[src/rtl/contador_programa_contexto_if.sv]
// Fetch/control bundle between the program-counter sequencer and its environment.
// master drives the control inputs; slave is the sequencer.
interface contador_programa_contexto_if #(
    parameter int unsigned ADDR_WIDTH = 32
);
    logic                  stall;
    logic                  desvio;
    logic [ADDR_WIDTH-1:0] alvo;
    logic                  retorno;
    logic                  troca_req;
    logic [3:0]            proc_sel;
    logic                  halt_proc;
    logic [ADDR_WIDTH-1:0] endereco;
    logic [3:0]            slot_atual;
    logic                  em_usuario;
    logic                  preempcao;
    logic                  erro;

    modport master (
        output stall, desvio, alvo, retorno, troca_req, proc_sel, halt_proc,
        input  endereco, slot_atual, em_usuario, preempcao, erro
    );

    modport slave (
        input  stall, desvio, alvo, retorno, troca_req, proc_sel, halt_proc,
        output endereco, slot_atual, em_usuario, preempcao, erro
    );
endinterface

[src/rtl/contador_programa_contexto.sv]
// Slot-relative PC sequencer with context switch and per-slot saved-PC table.
// Define PREEMPCAO_EN to build the quantum counter and time-slice preemption.
module contador_programa_contexto #(
    parameter int unsigned ADDR_WIDTH = 32,
    parameter int unsigned SLOT_SIZE  = 200,
    parameter int unsigned NUM_SLOTS  = 10,
    parameter int unsigned QUANTUM    = 64
) (
    input  logic                          clock,
    input  logic                          reset_n,
    contador_programa_contexto_if.slave   bus
);
    localparam int unsigned PC_W = (SLOT_SIZE > 1) ? $clog2(SLOT_SIZE) : 1;

    typedef enum logic [1:0] {
        ST_SO    = 2'd0,
        ST_TROCA = 2'd1,
        ST_USER  = 2'd2
    } state_e;

    state_e                state_q, state_d;
    logic [PC_W-1:0]       pc_q, pc_d;
    logic [3:0]            slot_q, slot_d;
    logic [ADDR_WIDTH-1:0] endereco_q, endereco_d;
    logic                  em_usuario_q, em_usuario_d;
    logic                  preempcao_q, preempcao_d;
    logic                  erro_q, erro_d;
    logic [PC_W-1:0]       tbl_q [NUM_SLOTS];

    logic                  tbl_we;
    logic [3:0]            tbl_idx;
    logic [PC_W-1:0]       tbl_wdata;
    logic                  cnt_load, cnt_dec;
    logic                  expira_c;
    logic                  sel_ok_c, alvo_ok_c;
    logic [PC_W-1:0]       pc_step_c, pc_alvo_c;

    assign sel_ok_c  = (bus.proc_sel >= 4'd2) && (32'(bus.proc_sel) < NUM_SLOTS);
    assign alvo_ok_c = bus.alvo < ADDR_WIDTH'(SLOT_SIZE);
    assign pc_alvo_c = alvo_ok_c ? PC_W'(bus.alvo) : '0;
    assign pc_step_c = (pc_q == PC_W'(SLOT_SIZE - 1)) ? '0 : pc_q + PC_W'(1);

`ifdef PREEMPCAO_EN
    localparam int unsigned CNT_W = (QUANTUM > 1) ? $clog2(QUANTUM) : 1;
    logic [CNT_W-1:0] cnt_q, cnt_d;

    assign expira_c = (cnt_q == '0);

    always_comb begin
        cnt_d = cnt_q;
        if (cnt_load)     cnt_d = CNT_W'(QUANTUM - 1);
        else if (cnt_dec) cnt_d = cnt_q - CNT_W'(1);
    end

    always_ff @(posedge clock or negedge reset_n) begin
        if (!reset_n) cnt_q <= '0;
        else          cnt_q <= cnt_d;
    end
`else
    localparam int unsigned unused_quantum = QUANTUM;
    logic unused_cnt;
    assign unused_cnt = cnt_load ^ cnt_dec;
    assign expira_c   = 1'b0;
`endif

    // Next-state, table update and registered-output computation.
    always_comb begin
        state_d     = state_q;
        pc_d        = pc_q;
        slot_d      = slot_q;
        erro_d      = 1'b0;
        preempcao_d = 1'b0;
        tbl_we      = 1'b0;
        tbl_idx     = slot_q;
        tbl_wdata   = '0;
        cnt_load    = 1'b0;
        cnt_dec     = 1'b0;

        if (!bus.stall) begin
            case (state_q)
                ST_SO: begin
                    if (bus.troca_req && sel_ok_c) begin
                        state_d  = ST_USER;
                        slot_d   = bus.proc_sel;
                        pc_d     = tbl_q[bus.proc_sel];
                        cnt_load = 1'b1;
                    end else if (bus.troca_req) begin
                        erro_d = 1'b1;
                        pc_d   = pc_step_c;
                    end else if (bus.desvio) begin
                        pc_d   = pc_alvo_c;
                        erro_d = !alvo_ok_c;
                    end else begin
                        pc_d = pc_step_c;
                    end
                end
                ST_TROCA: begin
                    if (bus.retorno) begin
                        state_d = ST_SO;
                        slot_d  = 4'd1;
                        pc_d    = '0;
                    end else if (bus.desvio) begin
                        pc_d   = pc_alvo_c;
                        erro_d = !alvo_ok_c;
                    end else begin
                        pc_d = pc_step_c;
                    end
                end
                ST_USER: begin
                    if (bus.halt_proc) begin
                        tbl_we  = 1'b1;
                        state_d = ST_TROCA;
                        slot_d  = 4'd0;
                        pc_d    = '0;
                    end else if (expira_c) begin
                        // Save where the program would have continued.
                        preempcao_d = 1'b1;
                        tbl_we      = 1'b1;
                        tbl_wdata   = bus.desvio ? pc_alvo_c : pc_step_c;
                        erro_d      = bus.desvio && !alvo_ok_c;
                        state_d     = ST_TROCA;
                        slot_d      = 4'd0;
                        pc_d        = '0;
                    end else if (bus.desvio) begin
                        pc_d    = pc_alvo_c;
                        erro_d  = !alvo_ok_c;
                        cnt_dec = 1'b1;
                    end else begin
                        pc_d    = pc_step_c;
                        cnt_dec = 1'b1;
                    end
                end
                default: begin
                    state_d = ST_SO;
                    slot_d  = 4'd1;
                    pc_d    = '0;
                end
            endcase
        end

        em_usuario_d = (state_d == ST_USER);
        endereco_d   = ADDR_WIDTH'(slot_d) * ADDR_WIDTH'(SLOT_SIZE) + ADDR_WIDTH'(pc_d);
    end

    always_ff @(posedge clock or negedge reset_n) begin
        if (!reset_n) begin
            state_q      <= ST_SO;
            pc_q         <= '0;
            slot_q       <= 4'd1;
            endereco_q   <= ADDR_WIDTH'(SLOT_SIZE);
            em_usuario_q <= 1'b0;
            preempcao_q  <= 1'b0;
            erro_q       <= 1'b0;
        end else begin
            state_q      <= state_d;
            pc_q         <= pc_d;
            slot_q       <= slot_d;
            endereco_q   <= endereco_d;
            em_usuario_q <= em_usuario_d;
            preempcao_q  <= preempcao_d;
            erro_q       <= erro_d;
        end
    end

    always_ff @(posedge clock or negedge reset_n) begin
        if (!reset_n) begin
            for (int i = 0; i < NUM_SLOTS; i++) tbl_q[i] <= '0;
        end else if (tbl_we) begin
            tbl_q[tbl_idx] <= tbl_wdata;
        end
    end

    assign bus.endereco   = endereco_q;
    assign bus.slot_atual = slot_q;
    assign bus.em_usuario = em_usuario_q;
    assign bus.preempcao  = preempcao_q;
    assign bus.erro       = erro_q;
endmodule

[src/flat_wrapper.sv]
// flat-port wrapper written by rule: the top's interface ports become plain ports
module contador_programa_contexto_flat 
#(
    parameter int unsigned ADDR_WIDTH = 32,
    parameter int unsigned SLOT_SIZE  = 200,
    parameter int unsigned NUM_SLOTS  = 10,
    parameter int unsigned QUANTUM    = 64
)
  (clock, reset_n, bus_stall, bus_desvio, bus_alvo, bus_retorno, bus_troca_req, bus_proc_sel, bus_halt_proc, bus_endereco, bus_slot_atual, bus_em_usuario, bus_preempcao, bus_erro);
  contador_programa_contexto_if #(.ADDR_WIDTH(ADDR_WIDTH)) bus_i ();
  input  logic clock;
  input  logic reset_n;
  input wire logic [$bits(bus_i.stall)-1:0] bus_stall;
  input wire logic [$bits(bus_i.desvio)-1:0] bus_desvio;
  input wire logic [$bits(bus_i.alvo)-1:0] bus_alvo;
  input wire logic [$bits(bus_i.retorno)-1:0] bus_retorno;
  input wire logic [$bits(bus_i.troca_req)-1:0] bus_troca_req;
  input wire logic [$bits(bus_i.proc_sel)-1:0] bus_proc_sel;
  input wire logic [$bits(bus_i.halt_proc)-1:0] bus_halt_proc;
  output wire logic [$bits(bus_i.endereco)-1:0] bus_endereco;
  output wire logic [$bits(bus_i.slot_atual)-1:0] bus_slot_atual;
  output wire logic [$bits(bus_i.em_usuario)-1:0] bus_em_usuario;
  output wire logic [$bits(bus_i.preempcao)-1:0] bus_preempcao;
  output wire logic [$bits(bus_i.erro)-1:0] bus_erro;
  assign bus_i.stall = bus_stall;
  assign bus_i.desvio = bus_desvio;
  assign bus_i.alvo = bus_alvo;
  assign bus_i.retorno = bus_retorno;
  assign bus_i.troca_req = bus_troca_req;
  assign bus_i.proc_sel = bus_proc_sel;
  assign bus_i.halt_proc = bus_halt_proc;
  assign bus_endereco = bus_i.endereco;
  assign bus_slot_atual = bus_i.slot_atual;
  assign bus_em_usuario = bus_i.em_usuario;
  assign bus_preempcao = bus_i.preempcao;
  assign bus_erro = bus_i.erro;
  contador_programa_contexto #(.ADDR_WIDTH(ADDR_WIDTH), .SLOT_SIZE(SLOT_SIZE), .NUM_SLOTS(NUM_SLOTS), .QUANTUM(QUANTUM)) u_core (.clock(clock), .reset_n(reset_n), .bus(bus_i));
endmodule
[config.mk]
export PLATFORM = ihp-sg13g2
export DESIGN_NAME = contador_programa_contexto_flat
export DESIGN_NICKNAME = d
export VERILOG_FILES = /design/src/rtl/contador_programa_contexto_if.sv /design/src/rtl/contador_programa_contexto.sv /design/src/flat_wrapper.sv
export SDC_FILE = /design/constraint.sdc
export NUM_CORES = 1
export LEC_CHECK = 0
export CAP_MARGIN = 20
export CORE_ASPECT_RATIO = 1.5
export CORE_UTILIZATION = 25
export DETAILED_ROUTE_END_ITERATION = 8
export DONT_BUFFER_PORTS = 1
export HOLD_SLACK_MARGIN = 0.1
export SYNTH_ARGS = -nofsm -noshare
export SYNTH_HDL_FRONTEND = slang
export SYNTH_SLANG_ARGS = --single-unit
[constraint.sdc]
create_clock -name clock -period 3 [get_ports clock]
set_input_delay 0.45 -clock clock [delete_from_list [all_inputs] [get_ports clock]]
set_output_delay 0.45 -clock clock [all_outputs]
set_load 0.1 [all_outputs]
==> flow_summary.yaml, run 1 <==
final_layout:
  syn2layout_area_growth_pct: 5.66
  multi_input_area_um2: 4020
  regArea_um2: 4360
  layout-drive-gt1-share: 0.0400
  nets: 588
  fill_cells: 2393
  diodes: 0
  fin_area_um2: 9550
global_routing:
  grt_usage: 0.0479
  grt_max_degree: 90
  grt_pass1_wl_um: 27100
  grt_pass1_vias: 3820
  grt-ovfl-total: 0
  grt_antenna_before_repair: 0
clocking:
  ctsResizeCount: 0
  holdBufCountCts: 0
  root_buffer: "buf_8"
  cts_buffers: 17
  clock_sinks: 89
  clk_path_buf_depth: 2
  insertion_delay_ns: 0.30
  cts_tree: "done"
  post-cts-setup-buffers: 0
  htreeDepth: 4
  clkTransAtPathRegs_ns: 0.03
timing:
  hold_slack_ns: 0.242
  drv_fanout: 1
  setup_slack_ns: 0.549
  drv_slew: 0
  setup_tns_ns: 0
  finalHoldViolCount: 0
  slew_headroom: 0.744
  post-route-min-period_ns: 2.45
  tightest_slew_ns: 0.642
  min_period_over_period: 0.817
  finalSetupViolations: 0
  skew_ns: 0.0119
  rsz0062_at_grt: "no"
  max_freq_mhz: 408
power:
  power_density_nw_per_um2: 415
  seq_power_share: 0.501
  p_int_mw: 2.79
  ir_worst_vdd_mv: 6.32
  power_leakage_nw: 1680
  switchingPower_mw: 1.17
  sw_frac_of_total: 0.296
  clkPwrFrac: 0.298
  pwr-share-comb: 0.201
setup_path:
  reg2reg_slack_ns: 0.55
  r2r-start: "u_core.pc_q[1]"
  crit_arrival_ns: 2.61
  crit_fanout: 8
  r2r_cells: 11
  startpoint_type: "flop"
  critPathKind: "reg2reg"
  worstSetupEndpointType: "flop"
  required_ns: 3.16
  startpoint: "u_core.pc_q[1]"
detailed_routing:
  drc_errors: 0
  wire_per_inst_um: 32.3
  wirelength_um: 17800
  metal2_length_um: 9210
  via_per_inst: 7.05
  num_vias: 3875
  drt_iter0_drc: 370
  first_pass_iters: 4
  ant_nets: 0
  wl_metal4_um: 771
  wl_metal3_um: 7780
logic_synthesis:
  synth.area.top_cells: "dfrbpq_1, and2_1, buf_1"
  ys.flop_type: "dfrbpq_1"
  yosysTopAreaCell: "dfrbpq_1"
  netlist_area_um2: 9040
  synth_top_area_share: 0.482
  synth_cell_type_count: 34
  synth-seq-area-share: 0.482
  synth.ff_latch_count: 89
  yosysWarnings: 1
  syn_inst: 553
  avgSynthCellArea_um2: 16.3
floorplan:
  fp-row-count: 61
  die_h_um: 268
  die_w_um: 190
  core-area_um2: 35600
  start_util: 0.254
  pin_count: 82
  die-area_um2: 51000
  tapCellCount: 0
min_path:
  min_path_cells: 1
  min-delay-start: "bus_stall"
  hp-class: "in2reg"
placed_design:
  port_buffers: 0
  dp_hpwl_um: 13400
  gp_congestion: 0.483
  place_area_um2: 8770
  pre_cts_slack_ns: 0.345
run:
  drv_cap: 0
outcome:
  violations: "max-fanout violations"
  outcome: "finished, violations left"
[registers in the layout, indices dropped and copies added (netlist names)]
signal / count
u_core.tbl_q: 64
u_core.bus.endereco: 9
u_core.pc_q: 8
u_core.bus.slot_atual: 4
u_core.state_q: 2
u_core.bus.em_usuario: 1
u_core.bus.erro: 1
[kinds of logic (layout without fill, tap and decap cells)]
group                  count (synthesis)  after routing  share of synthesized area
AO/OA/AOI/OAI                         89             89                      0.102
AND/OR/NAND/NOR                      251            251                      0.252
other                                  1             21                   0.000803
XOR/XNOR                              13             13                     0.0209
flip-flops                            89             89                      0.482
buffers and inverters                 84             61                     0.0720
multiplexers                          26             26                     0.0698
[power by group through the flow]
stage               logic (mW)  clock network (mW)  registers, mW
global route             0.865                1.25           2.00
CTS                      0.799                1.20           1.99
finish                   0.797                1.18           1.99
floorplan                0.668                   0           2.01
global placement         0.794                   0           2.01
detailed placement       0.793                   0           2.01
[per-layer routing]
metal   global-route usage  vias to the layer above  part of all wire
Metal5                   0                        -          0.000056
Metal4                   0                        2             0.043
Metal2               0.124                     1825              0.52
Metal1                   -                     1924                 -
Metal3              0.0723                      124              0.44
[synthesized netlist by cell type (4+ instances only)]
master	count
buf_1	53
inv_1	21
a21o_1	6
mux2_1	18
nand2_1	35
a22oi_1	16
buf_2	6
dfrbpq_1	89
nand2b_1	5
nor2_1	35
and4_1	4
a21oi_1	25
and3_1	7
xnor2_1	11
nor4_1	9
nor2b_1	26
mux4_1	8
nand3_1	26
and2_1	63
o21ai_1	30
nand4_1	8
a221oi_1	10
or3_1	5
nor3_1	19
[final timing paths]
path,endpoint
worst max-delay path,u_core.bus.endereco[9]
worst min-delay path,u_core.pc_q[0]
worst max register to register,u_core.bus.endereco[9]
worst min register to register,u_core.tbl_q[20]
max in group asynchronous,u_core.bus.erro
min in group asynchronous,u_core.tbl_q[54]
[worst max-delay path: stages, from the launching register on]
cell,delay [ns]
dfrbpq_1,0.27
nand4_1,0.31
o21ai_1,0.19
nand2_1,0.09
a221oi_1,0.15
or3_1,0.15
nand3_1,0.27
and3_1,0.15
a221oi_1,0.31
and2_1,0.19
o21ai_1,0.08
nor4_2,0.15
[metrics by stage]
stage               total power, mW  cells   util
CTS                            3.99    550  0.268
detailed placement             2.80    526  0.246
floorplan                      2.68    573      -
finish                         3.96    550  0.268
global placement               2.80    526  0.246
global route                   4.12    550  0.268
[layout by cell type, fill, tap and decap left out, drive strengths merged]
master | netlist | routed
nor4 | 10 | 10
mux4 | 8 | 8
nand4 | 8 | 8
and4 | 4 | 4
tielo | 1 | 21
o21ai | 30 | 30
a22oi | 16 | 16
mux2 | 18 | 18
dfrbpq | 89 | 89
nor2b | 26 | 26
nand2b | 5 | 5
or4 | 3 | 3
buf | 63 | 33
inv | 21 | 28
or3 | 5 | 5
a221oi | 10 | 10
a21oi | 27 | 27
xnor2 | 11 | 11
a21o | 6 | 6
nor3 | 19 | 19
nand2 | 37 | 37
nor2 | 35 | 35
and2 | 63 | 63
or2 | 3 | 3
xor2 | 2 | 2
and3 | 7 | 7
nand3 | 26 | 26
[final cells by class]
type / count / area share
clock inverter: 7 / 0.00399
sequential: 89 / 0.456
clock buffer: 17 / 0.0784
tie: 21 / 0.0160
inverter: 21 / 0.0120
timing repair buffer: 16 / 0.0122
multi-input combinational: 379 / 0.421
Note: power is estimated with default switching activity, not from simulation.
==> run 2: changes to the inputs <==
clock period = 2.5 ns   (was 3 ns; I/O delays follow)
==> flow_summary.yaml, run 2 (synthesis results as in run 1) <==
detailed_routing:
  num_vias: 3988
  metal2_length_um: 9580
  ant_nets: 0
  wirelength_um: 18100
  wl_metal4_um: 856
  drt_iter0_drc: 354
  first_pass_iters: 5
  wl_metal3_um: 7620
  wire_per_inst_um: 32.1
  drc_errors: 0
  via_per_inst: 7.08
power:
  pwr-share-comb: 0.211
  ir_worst_vdd_mv: 8.43
  seq_power_share: 0.495
  p_int_mw: 3.36
  sw_frac_of_total: 0.294
  switchingPower_mw: 1.40
  power_leakage_nw: 1670
  clkPwrFrac: 0.294
  power_density_nw_per_um2: 493
placed_design:
  gp_congestion: 0.480
  dp_hpwl_um: 13800
  port_buffers: 0
setup_path:
  worstSetupEndpointType: "flop"
  critical_path.top_delay_family: "simple AND/OR/NAND/NOR gates"
  critPathBufInv: 0
  required_ns: 2.67
  crit_fanout: 7
  startpoint_type: "flop"
  r2r-start: "u_core.state_q[1]"
  crit_arrival_ns: 2.43
  critPathKind: "reg2reg"
  r2r_cells: 11
  cpMostUsedCell: "nand2_1"
  cp_slowest_cell: "nor2b_1"
  r2r-end: "u_core.bus.endereco[8]"
  cpPeakStageDelay_ns: 0.27
  path_cells: "nor2b_1 > nand2_1 > nand2_1 > nand4_1 > and3_1 > nor4_1 > a22oi_1 > and4_1 > nor3_1 > a21oi_1 > xnor2_1"
  reg2reg_slack_ns: 0.25
clocking:
  holdBufCountCts: 0
  cts_tree: "done"
  cts_buffers: 17
  clk_path_buf_depth: 2
  clkTransAtPathRegs_ns: 0.03
  clock_sinks: 89
  root_buffer: "buf_8"
  htreeDepth: 4
  insertion_delay_ns: 0.30
timing:
  finalHoldViolCount: 0
  hold_slack_ns: 0.167
  setup_tns_ns: 0
  tightest_slew_ns: 0.568
  drv_slew: 0
  skew_ns: 0.0115
  post-route-min-period_ns: 2.25
  drv_fanout: 1
  finalSetupViolations: 0
  max_freq_mhz: 444
  min_period_over_period: 0.902
  slew_headroom: 0.773
  rsz0062_at_grt: "no"
global_routing:
  grt_antenna_before_repair: 0
  use_metal3: 0.0688
  grt_pass1_wl_um: 27600
  grt_pass1_vias: 3881
  grt-ovfl-total: 0
  grt_usage: 0.0483
  grt_max_degree: 90
  grt_util_metal2: 0.131
  grt_use_metal4: 0
  busiest_layer: "Metal2"
floorplan:
  tapCellCount: 0
  die_w_um: 190
  start_util: 0.254
  die_h_um: 268
  die-area_um2: 51000
  core-area_um2: 35600
  pin_count: 82
  fp-row-count: 61
final_layout:
  nets: 601
  layout_common_cells: "dfrbpq_1, and2_1, nor2_1, nand2_1, o21ai_1"
  fill_cells: 2384
  syn2layout_area_growth_pct: 6.74
  layout-drive-gt1-share: 0.0426
  diodes: 0
  largest_register_ffs: 64
  layout_commonest_cell: "dfrbpq_1"
  largest_register: "u_core.tbl_q"
min_path:
  hp-class: "in2reg"
  min-delay-start: "bus_stall"
  min_path_cells: 1
  holdPathEnd: "u_core.pc_q[0]"
outcome:
  violations: "max-fanout violations"
  outcome: "finished, violations left"
run:
  drv_cap: 0
run 2: changes by cell type in the layout (fill, tap and decap cells not counted), sizes merged:
cell  change
buf      +13
run 2: how the worst max path moves through the flow:
stage	start	endpoint	slack [ns]	cells after the start
after floorplan	bus_proc_sel[0]	u_core.bus.endereco[9]	0.15	14
after global placement	bus_alvo[23]	u_core.bus.endereco[8]	0.14	12
after detailed placement	bus_proc_sel[1]	u_core.bus.endereco[9]	0.08	11
after CTS	u_core.state_q[1]	u_core.bus.endereco[9]	0.19	11
after global routing	u_core.state_q[1]	u_core.bus.endereco[8]	0.02	11
final	u_core.state_q[1]	u_core.bus.endereco[8]	0.25	11
run 2: area by class of cell:
cell class	instances	area, um^2	share of cell area
flip-flops and latches	89	4360	0.452
multi-input cells	379	4020	0.417
clock buffers	17	749	0.0776
repair buffers	29	214	0.0222
tie cells	21	152	0.0158
inverters	21	114	0.0118
clock inverters	7	38.1	0.00395
run 2: metrics by stage:
step	setup slack, ns	instances	instance area, um^2	utilization	power [mW]
after floorplan	0.151	573	9190	-	3.21
after global placement	0.143	536	8840	0.248	3.38
after detailed placement	0.0784	536	8840	0.248	3.37
after CTS	0.187	560	9630	0.270	4.79
after global routing	0.0170	563	9650	0.271	4.94
final	0.245	563	9650	0.271	4.76
run 2: timing repair:
action                                  4_1_cts  5_1_grt
endpoints found under the setup margin        0        4
resized for setup                             0        0
setup buffers                                 0        3
run 2: power by group through the flow:
stage	clock [mW]	combinational, mW	sequential (mW)
floorplan	0	0.801	2.41
global placement	0	0.997	2.38
detailed placement	0	0.997	2.38
CTS	1.42	1.00	2.36
global route	1.47	1.10	2.37
finish	1.40	1.00	2.36
run 2: metal layers:
metal / up-vias / part of all wire
Metal5: - / 0
Metal4: 2 / 0.047
Metal3: 156 / 0.42
Metal2: 1874 / 0.53
Metal1: 1956 / -
==> run 3: changes to the inputs <==
ABC_AREA = 1   (was default)
CORE_ASPECT_RATIO = default   (was 1.5)
==> flow_summary.yaml, run 3 <==
floorplan:
  start_util: 0.257
  core-area_um2: 33700
  tapCellCount: 0
  fp-row-count: 48
  die_h_um: 221
  die-area_um2: 49000
  die_w_um: 221
  pin_count: 82
setup_path:
  cpPeakStageDelay_ns: 0.25
  critical_path.top_delay_family: "simple AND/OR/NAND/NOR gates"
  critPathKind: "reg2reg"
  path_cells: "nand3_1 > nor2_2 > nand2_2 > nor2_2 > nand2_2 > nand2b_2 > o21ai_1 > o21ai_1 > a21oi_1 > nand2_1 > nand2_2 > inv_2 > nand2_1 > nand3_1 > nand3_1 > nor2b_2 > nand2_2 > nand2_2"
  critPathBufInv: 1
  crit_fanout: 5
  cpMostUsedCell: "nand2_2"
  cp_slowest_cell: "nand3_1"
  crit_arrival_ns: 2.12
  worstSetupEndpointType: "flop"
  required_ns: 2.68
  startpoint_type: "flop"
  reg2reg_slack_ns: 0.56
timing:
  tightest_slew_ns: 0.719
  skew_ns: 0.00433
  hold_slack_ns: 0.167
  finalSetupViolations: 0
  slew_headroom: 0.713
  finalHoldViolCount: 0
  drv_slew: 0
  post-route-min-period_ns: 1.94
  drv_fanout: 1
  min_period_over_period: 0.776
  max_freq_mhz: 515
  setup_tns_ns: 0
  rsz0062_at_grt: "no"
logic_synthesis:
  synth.most_common_cell: "dfrbpq_1"
  synth.area.top_cells: "dfrbpq_1, nand2_1, nor2_1"
  synth_common_cells: "dfrbpq_1, nand2_1, inv_1, nor2_1, a21oi_1"
  syn_inst: 592
  avgSynthCellArea_um2: 14.7
  yosysWarnings: 1
  synth_top_area_share: 0.502
  synth_cell_type_count: 33
  ys.flop_type: "dfrbpq_1"
  yosysTopAreaCell: "dfrbpq_1"
  netlist_area_um2: 8680
  synth.ff_latch_count: 89
  synth-seq-area-share: 0.502
final_layout:
  largest_register: "u_core.tbl_q"
  layout_commonest_cell: "dfrbpq_1"
  nets: 647
  layout-drive-gt1-share: 0.102
  largest_register_ffs: 64
  fill_cells: 2285
  diodes: 0
  syn2layout_area_growth_pct: 6.73
  layout_common_cells: "dfrbpq_1, nand2_1, inv_1"
global_routing:
  grt-ovfl-total: 0
  grt_usage: 0.0466
  grt_pass1_vias: 3733
  grt_max_degree: 90
  grt_pass1_wl_um: 25300
  grt_antenna_before_repair: 0
detailed_routing:
  drt_iter0_drc: 180
  wl_metal4_um: 244
  via_per_inst: 5.88
  num_vias: 3578
  wirelength_um: 16400
  wire_per_inst_um: 26.9
  first_pass_iters: 4
  ant_nets: 0
  metal2_length_um: 8540
  drc_errors: 0
  wl_metal3_um: 7630
outcome:
  outcome: "finished, violations left"
  violations: "max-fanout violations"
clocking:
  clk_path_buf_depth: 2
  cts_tree: "done"
  root_buffer: "buf_8"
  ctsResizeCount: 0
  htreeDepth: 4
  holdBufCountCts: 0
  cts_buffers: 17
  clkTransAtPathRegs_ns: 0.03
  post-cts-setup-buffers: 0
  insertion_delay_ns: 0.30
  clock_sinks: 89
min_path:
  hp-class: "in2reg"
power:
  power_density_nw_per_um2: 583
  power_leakage_nw: 1570
  ir_worst_vdd_mv: 10.3
placed_design:
  port_buffers: 0
  dp_hpwl_um: 12500
  gp_congestion: 0.502
run:
  drv_cap: 0
## run 3: worst reg2reg max path: cells and delay by family (launching register included)
family	cells	stage delay, ns
and+or+nand+nor	14	1.28
AOI/OAI and AO/OA	3	0.34
DFF	1	0.18
buffers and inverters	1	0.03
## run 3: report_power, final
| group | switching, mW | internal, mW |
|---|---|---|
| sequential | 0.321 | 2.46 |
| combinational | 0.839 | 0.365 |
| clock | 0.453 | 0.966 |
## run 3: metrics by stage
stage | utilization | cell area (um^2) | power (mW) | setup slack, ns | cells
after CTS | 0.275 | 9260 | 5.44 | 0.549 | 609
after floorplan | - | 8820 | 3.80 | 0.696 | 612
after detailed placement | 0.251 | 8480 | 4.00 | 0.394 | 585
after global routing | 0.275 | 9260 | 5.65 | 0.339 | 609
after global placement | 0.251 | 8480 | 3.99 | 0.442 | 585
final | 0.275 | 9260 | 5.40 | 0.560 | 609
## run 3: area by class of cell
cell class | instances | area [um^2] | area share
flip-flops and latches | 89 | 4360 | 0.471
multi-input cells | 379 | 3370 | 0.363
clock buffers | 17 | 749 | 0.0809
inverters | 82 | 495 | 0.0535
tie cells | 21 | 152 | 0.0165
repair buffers | 14 | 102 | 0.0110
clock inverters | 7 | 38.1 | 0.00411
## run 3: cells by family (layout without fill, tap and decap cells)
kind of cell / count (synthesis) / after routing / synth area share
AO/OA/AOI/OAI: 104 / 104 / 0.113
XOR/XNOR: 13 / 13 / 0.0217
buffers and inverters: 123 / 120 / 0.109
flip-flops: 89 / 89 / 0.502
multiplexers: 1 / 1 / 0.00209
other: 1 / 21 / 0.000836
AND/OR/NAND/NOR: 261 / 261 / 0.251
## run 3: final timing paths
check	depth (start not counted)	from	to
setup / recovery	18	u_core.pc_q[0]	u_core.bus.endereco[10]
min in group asynchronous	0	reset_n	u_core.tbl_q[34]
max in group asynchronous	0	reset_n	u_core.pc_q[3]
hold / removal	1	bus_stall	u_core.bus.erro
setup reg to reg	18	u_core.pc_q[0]	u_core.bus.endereco[10]
hold reg to reg	2	u_core.tbl_q[51]	u_core.tbl_q[51]
## run 3: routing by layer
layer	part of all wire	track usage
Metal3	0.47	0.0786
Metal2	0.52	0.110
Metal4	0.015	0.000180
Metal5	0	0
